**src/rtl/serial_pat_pkg.sv**
```systemverilog
// Shared definitions for the serial pattern generator and the detector blocks.
package serial_pat_pkg;

  localparam int DEF_WIDTH = 4;
  localparam int DEF_CNT_W = 4;

  typedef enum logic [1:0] {
    IDLE  = 2'd0,
    SHIFT = 2'd1,
    GAP   = 2'd2,
    DONE  = 2'd3
  } state_t;

endpackage

```
**src/rtl/pattern_shift_reg.sv**
```systemverilog
// Parallel-load, MSB-out shift register; zeros are shifted in at the LSB.
module pattern_shift_reg #(
  parameter int WIDTH = 4
) (
  input  logic             clk,
  input  logic             reset,
  input  logic             load,
  input  logic             shift,
  input  logic [WIDTH-1:0] din,
  output logic             msb
);

  logic [WIDTH-1:0] sr;

  // Load has priority over shift; a shift moves the next bit into the MSB.
  always_ff @(posedge clk) begin
    if (reset)      sr <= '0;
    else if (load)  sr <= din;
    else if (shift) sr <= {sr[WIDTH-2:0], 1'b0};
  end

  assign msb = sr[WIDTH-1];

endmodule

```
**src/rtl/serial_pattern_gen.sv**
```systemverilog
// Serial pattern transmitter: MSB-first frames, repeated with an idle gap.
module serial_pattern_gen
  import serial_pat_pkg::*;
#(
  parameter int WIDTH = DEF_WIDTH,
  parameter int CNT_W = DEF_CNT_W
) (
  input  logic             clk,
  input  logic             reset,
  input  logic             start,
  input  logic [WIDTH-1:0] pattern,
  input  logic [CNT_W-1:0] repeat_cnt,
  input  logic [CNT_W-1:0] gap,
  output logic             x_out,
  output logic             bit_valid,
  output logic             frame_start,
  output logic             busy,
  output logic             done
);

  localparam int BW = (WIDTH > 1) ? $clog2(WIDTH) : 1;

  state_t           state;
  logic [WIDTH-1:0] pat_q;
  logic [CNT_W-1:0] rep_cnt;
  logic [CNT_W-1:0] gap_q;
  logic [CNT_W-1:0] gap_cnt;
  logic [BW-1:0]    bit_cnt;

  logic             sr_load;
  logic             sr_shift;
  logic [WIDTH-1:0] sr_din;
  logic             sr_msb;

  logic last_bit, more_reps, gap_end;
  assign last_bit  = (bit_cnt == '0);
  assign more_reps = (rep_cnt != '0);
  assign gap_end   = (gap_cnt == CNT_W'(1));

  // The MSB goes straight to x_out on the frame's first edge, so the shift
  // register is loaded with the remaining bits already advanced by one.
  always_comb begin
    sr_load  = 1'b0;
    sr_shift = 1'b0;
    sr_din   = {pat_q[WIDTH-2:0], 1'b0};
    case (state)
      IDLE: begin
        if (start) begin
          sr_load = 1'b1;
          sr_din  = {pattern[WIDTH-2:0], 1'b0};
        end
      end
      SHIFT: begin
        if (!last_bit)                      sr_shift = 1'b1;
        else if (more_reps && gap_q == '0)  sr_load  = 1'b1;
      end
      GAP:     sr_load = gap_end;
      default: ;
    endcase
  end

  pattern_shift_reg #(.WIDTH(WIDTH)) u_sr (
    .clk   (clk),
    .reset (reset),
    .load  (sr_load),
    .shift (sr_shift),
    .din   (sr_din),
    .msb   (sr_msb)
  );

  // Control FSM with counters and registered outputs.
  always_ff @(posedge clk) begin
    if (reset) begin
      state       <= IDLE;
      pat_q       <= '0;
      rep_cnt     <= '0;
      gap_q       <= '0;
      gap_cnt     <= '0;
      bit_cnt     <= '0;
      x_out       <= 1'b0;
      bit_valid   <= 1'b0;
      frame_start <= 1'b0;
      busy        <= 1'b0;
      done        <= 1'b0;
    end else begin
      case (state)
        IDLE: begin
          if (start) begin
            pat_q       <= pattern;
            rep_cnt     <= repeat_cnt;
            gap_q       <= gap;
            bit_cnt     <= BW'(WIDTH-1);
            state       <= SHIFT;
            x_out       <= pattern[WIDTH-1];
            bit_valid   <= 1'b1;
            frame_start <= 1'b1;
            busy        <= 1'b1;
          end
        end
        SHIFT: begin
          if (!last_bit) begin
            bit_cnt     <= bit_cnt - 1'b1;
            x_out       <= sr_msb;
            frame_start <= 1'b0;
          end else if (more_reps && gap_q != '0) begin
            state       <= GAP;
            gap_cnt     <= gap_q;
            x_out       <= 1'b0;
            bit_valid   <= 1'b0;
            frame_start <= 1'b0;
          end else if (more_reps) begin
            // back-to-back restart, no bubble
            rep_cnt     <= rep_cnt - 1'b1;
            bit_cnt     <= BW'(WIDTH-1);
            x_out       <= pat_q[WIDTH-1];
            frame_start <= 1'b1;
          end else begin
            state       <= DONE;
            x_out       <= 1'b0;
            bit_valid   <= 1'b0;
            frame_start <= 1'b0;
            done        <= 1'b1;
          end
        end
        GAP: begin
          if (gap_end) begin
            state       <= SHIFT;
            rep_cnt     <= rep_cnt - 1'b1;
            bit_cnt     <= BW'(WIDTH-1);
            x_out       <= pat_q[WIDTH-1];
            bit_valid   <= 1'b1;
            frame_start <= 1'b1;
          end else begin
            gap_cnt     <= gap_cnt - 1'b1;
          end
        end
        DONE: begin
          state <= IDLE;
          done  <= 1'b0;
          busy  <= 1'b0;
        end
        default: state <= IDLE;
      endcase
    end
  end

endmodule

```
**config.mk**
```make
export PLATFORM = ihp-sg13g2
export DESIGN_NAME = serial_pattern_gen
export DESIGN_NICKNAME = d
export VERILOG_FILES = /design/src/rtl/serial_pat_pkg.sv /design/src/rtl/pattern_shift_reg.sv /design/src/rtl/serial_pattern_gen.sv
export SDC_FILE = /design/constraint.sdc
export NUM_CORES = 1
export LEC_CHECK = 0
export BUFFER_PORTS_ARGS = -buffer_cell sg13g2_buf_4
export CORE_UTILIZATION = 40
export DETAILED_ROUTE_END_ITERATION = 16
export SLEW_MARGIN = 20
export SYNTH_ARGS = -nofsm -noshare
export SYNTH_HDL_FRONTEND = slang
export SYNTH_SLANG_ARGS = --single-unit
```
**constraint.sdc**
```tcl
create_clock -name clk -period 2.1 [get_ports clk]
set_clock_uncertainty 0.05 [all_clocks]
set_input_delay 0.42 -clock clk [delete_from_list [all_inputs] [get_ports clk]]
set_output_delay 0.42 -clock clk [all_outputs]
set_load 0.01 [all_outputs]
```
==> results.txt <==
Post-CTS Setup Bufs: 0
Final ANT Viol Nets: 0
Type of origin of the critical path: register
Core footprint: 0.00659 mm²
Worst Setup Path Type: register to register
Crit path required time: 2100 ps
Post-Syn Area: 0.00278 mm²
Num tapcells: 0
RePlAce Congestion: 0.462
HP Class: register to register
Yosys Warn Count: 1
Final nets: 236
Sequential share of power: 63.6%
Fraction of layout cells with a size suffix above 1: 14.6%
CTS Buf Count: 5
Die area: 0.0140 mm²
Pins Over Slew Limit: 0
Row count: 21
Switching Share: 21.9%
R2R Path End: rep_cnt[0]$_SDFFE_PP0P_
I/O Buffers: 19
Hold depth: 2
Leak: 220 nW
Power density cells: 409 mW/mm²
Number of synthesized register bits: 28
Worst Path Arrival: 1530 ps
Max-Cap Viols: 0
Die width: 118 µm
Hold path start: u_sr.sr[2]$_SDFFE_PP0P_
Pins over their fanout limit: 0
Crit share post-route: 72.9%
FF-to-FF path depth: 7
CTS Hold Buffers Added: 0
WHS: 256 ps
Setup-failing EPs final: 0
Switching power: 0.291 mW
Most frequent cells in the layout: dfrbpq_1, tiehi, buf_4
# IOs: 20
Max VDD drop: 2.59 mV
CTS Sinks: 28
Post-CTS sizing: 0
Pre-CTS WS: 487 ps
Internal power: 1.03 mW
Post-DR vias/cell: 5.57
Drt first-iter violations: 125
Fill cell count: 403
Drt drc: 0
Slew headroom: 87.7%
HPWL after DPL: 3590 µm
Crit-path max FO: 8
Hold Crit Endpoint: u_sr.sr[2]$_SDFFE_PP0P_
Initial Util: 42.1%
Outcome: completed
Height of the die: 118 µm
Synth cell types: 29
GR Util All Layers: 4.91%
DR pass1 iterations: 4
Clk buf depth: 2
Worst slew pin tran: 308 ps
Setup slack after layout: 569 ps
Grt ovf: 0
Syn-to-layout area delta: 16.5%
Drt wl/cell: 20.2 µm
Clk root buf: buf_4
Largest net degree at the start of global routing: 9
Seq/Total Area, Yosys: 49.4%
# H-tree levels: 2
Initial antenna violation count: 0
Combinational power share: 22.0%
Unrepaired setup endpoints after global routing: false
Critical Path Sink Type: register
# diodes: 0
CTS tree: built
Worst-path clk slew: 50 ps
Worst R2R Start: state[0]$_SDFFE_PP0P_
Clock latency on the worst-skew pair: 190 ps
Drt total wl: 4410 µm
Vias: 1220
Avg Cell Area, Syn: 16.4 µm²
Clock Power Share: 14.5%
Mapped Cells: 169
Post-synth top flop: dfrbpq_1
Final min period: 1530 ps
Global-route wire length before repair: 7620 µm
Vias in the first global route: 1273
Setup_tns: 0 ps
Internal reg-to-reg setup slack: 570 ps
F_max: 653 MHz
Final hold violations: 0
==> worst max-delay path: stages, from the launching register on <==
cell and delay, ps:
dfrbpq_1 240, buf_1 170, nand2b_1 140, nor4_2 210, or3_2 180, buf_1 160
o21ai_1 80, a221oi_1 160
==> per-stage QoR <==
stage	instances	area [µm²]	util, %	total power, mW
2_1_floorplan	196	2970	-	1.08
3_3_place_gp	214	3160	48.0	1.14
3_5_place_dp	214	3160	48.0	1.14
4_1_cts	219	3240	49.1	1.33
5_1_grt	219	3240	49.1	1.40
6_report	219	3240	49.1	1.32
==> state kept, by name, indices dropped and copies added, names as in the netlist <==
name,flops
gap_cnt,4
gap_q,4
pat_q,4
rep_cnt,4
u_sr.sr,3
bit_cnt,2
state,2
bit_valid,1
busy,1
done,1
frame_start,1
x_out,1
==> cell families after synthesis <==
family	share of synthesized area (%)
DFF	49.4
other	0.261
muxes	5.29
buffers and inverters	6.66
AOI/OAI and AO/OA	16.8
and+or+nand+nor	21.6
==> cell usage after synthesis, drive strengths merged, types with 2 or more instances <==
library cell | count | share of area [%]
inv | 9 | 1.8
nand2 | 21 | 5.5
nor2 | 15 | 3.9
nor2b | 7 | 2.4
buf | 8 | 4.9
dfrbpq | 28 | 49
nand2b | 7 | 2.5
nor3 | 7 | 2.3
a221oi | 4 | 2.1
o21ai | 17 | 5.6
or2 | 4 | 1.4
and2 | 2 | 0.65
a22oi | 8 | 3.1
nor4 | 2 | 1.6
mux2 | 8 | 5.3
a21oi | 17 | 5.6
==> area by class of cell <==
cell class / instances / area [µm²] / share of cell area, %
Clock buffer: 5 / 72.6 / 2.24
Inverter: 9 / 49.0 / 1.51
Multi-Input combinational cell: 123 / 1210 / 37.5
Sequential cell: 28 / 1370 / 42.4
Tie cell: 28 / 203 / 6.28
Timing Repair Buffer: 26 / 327 / 10.1
==> power by group through the flow <==
| stage | sequential (mW) | clock [mW] | combinational [mW] |
|---|---|---|---|
| 6_report | 0.841 | 0.191 | 0.291 |
| 5_1_grt | 0.848 | 0.223 | 0.325 |
| 4_1_cts | 0.841 | 0.203 | 0.290 |
| 3_5_place_dp | 0.851 | 0 | 0.289 |
| 3_3_place_gp | 0.850 | 0 | 0.288 |
| 2_1_floorplan | 0.844 | 0 | 0.235 |
==> routing by layer <==
metal | part of all wire [%] | track usage (%) | vias to the layer above | wire, µm
Metal1 | - | - | 678 | -
Metal2 | 57 | 13.4 | 524 | 2520
Metal3 | 41 | 7.07 | 18 | 1790
Metal4 | 2.3 | 0 | 0 | 103
Metal5 | 0 | 0 | - | 0
==> how the worst max path moves through the flow <==
stage | start | to | slack (ps) | cells past startpoint
3_3_place_gp | start | rep_cnt[0]$_SDFFE_PP0P_ | 560 | 7
4_1_cts | state[0]$_SDFFE_PP0P_ | rep_cnt[0]$_SDFFE_PP0P_ | 570 | 7
5_1_grt | state[0]$_SDFFE_PP0P_ | rep_cnt[0]$_SDFFE_PP0P_ | 420 | 7
6_report | state[0]$_SDFFE_PP0P_ | rep_cnt[0]$_SDFFE_PP0P_ | 570 | 7
2_1_floorplan | start | u_sr.sr[2]$_SDFFE_PP0P_ | 780 | 7
3_5_place_dp | start | rep_cnt[0]$_SDFFE_PP0P_ | 490 | 7
No activity file was read; power rests on OpenSTA's default activity.
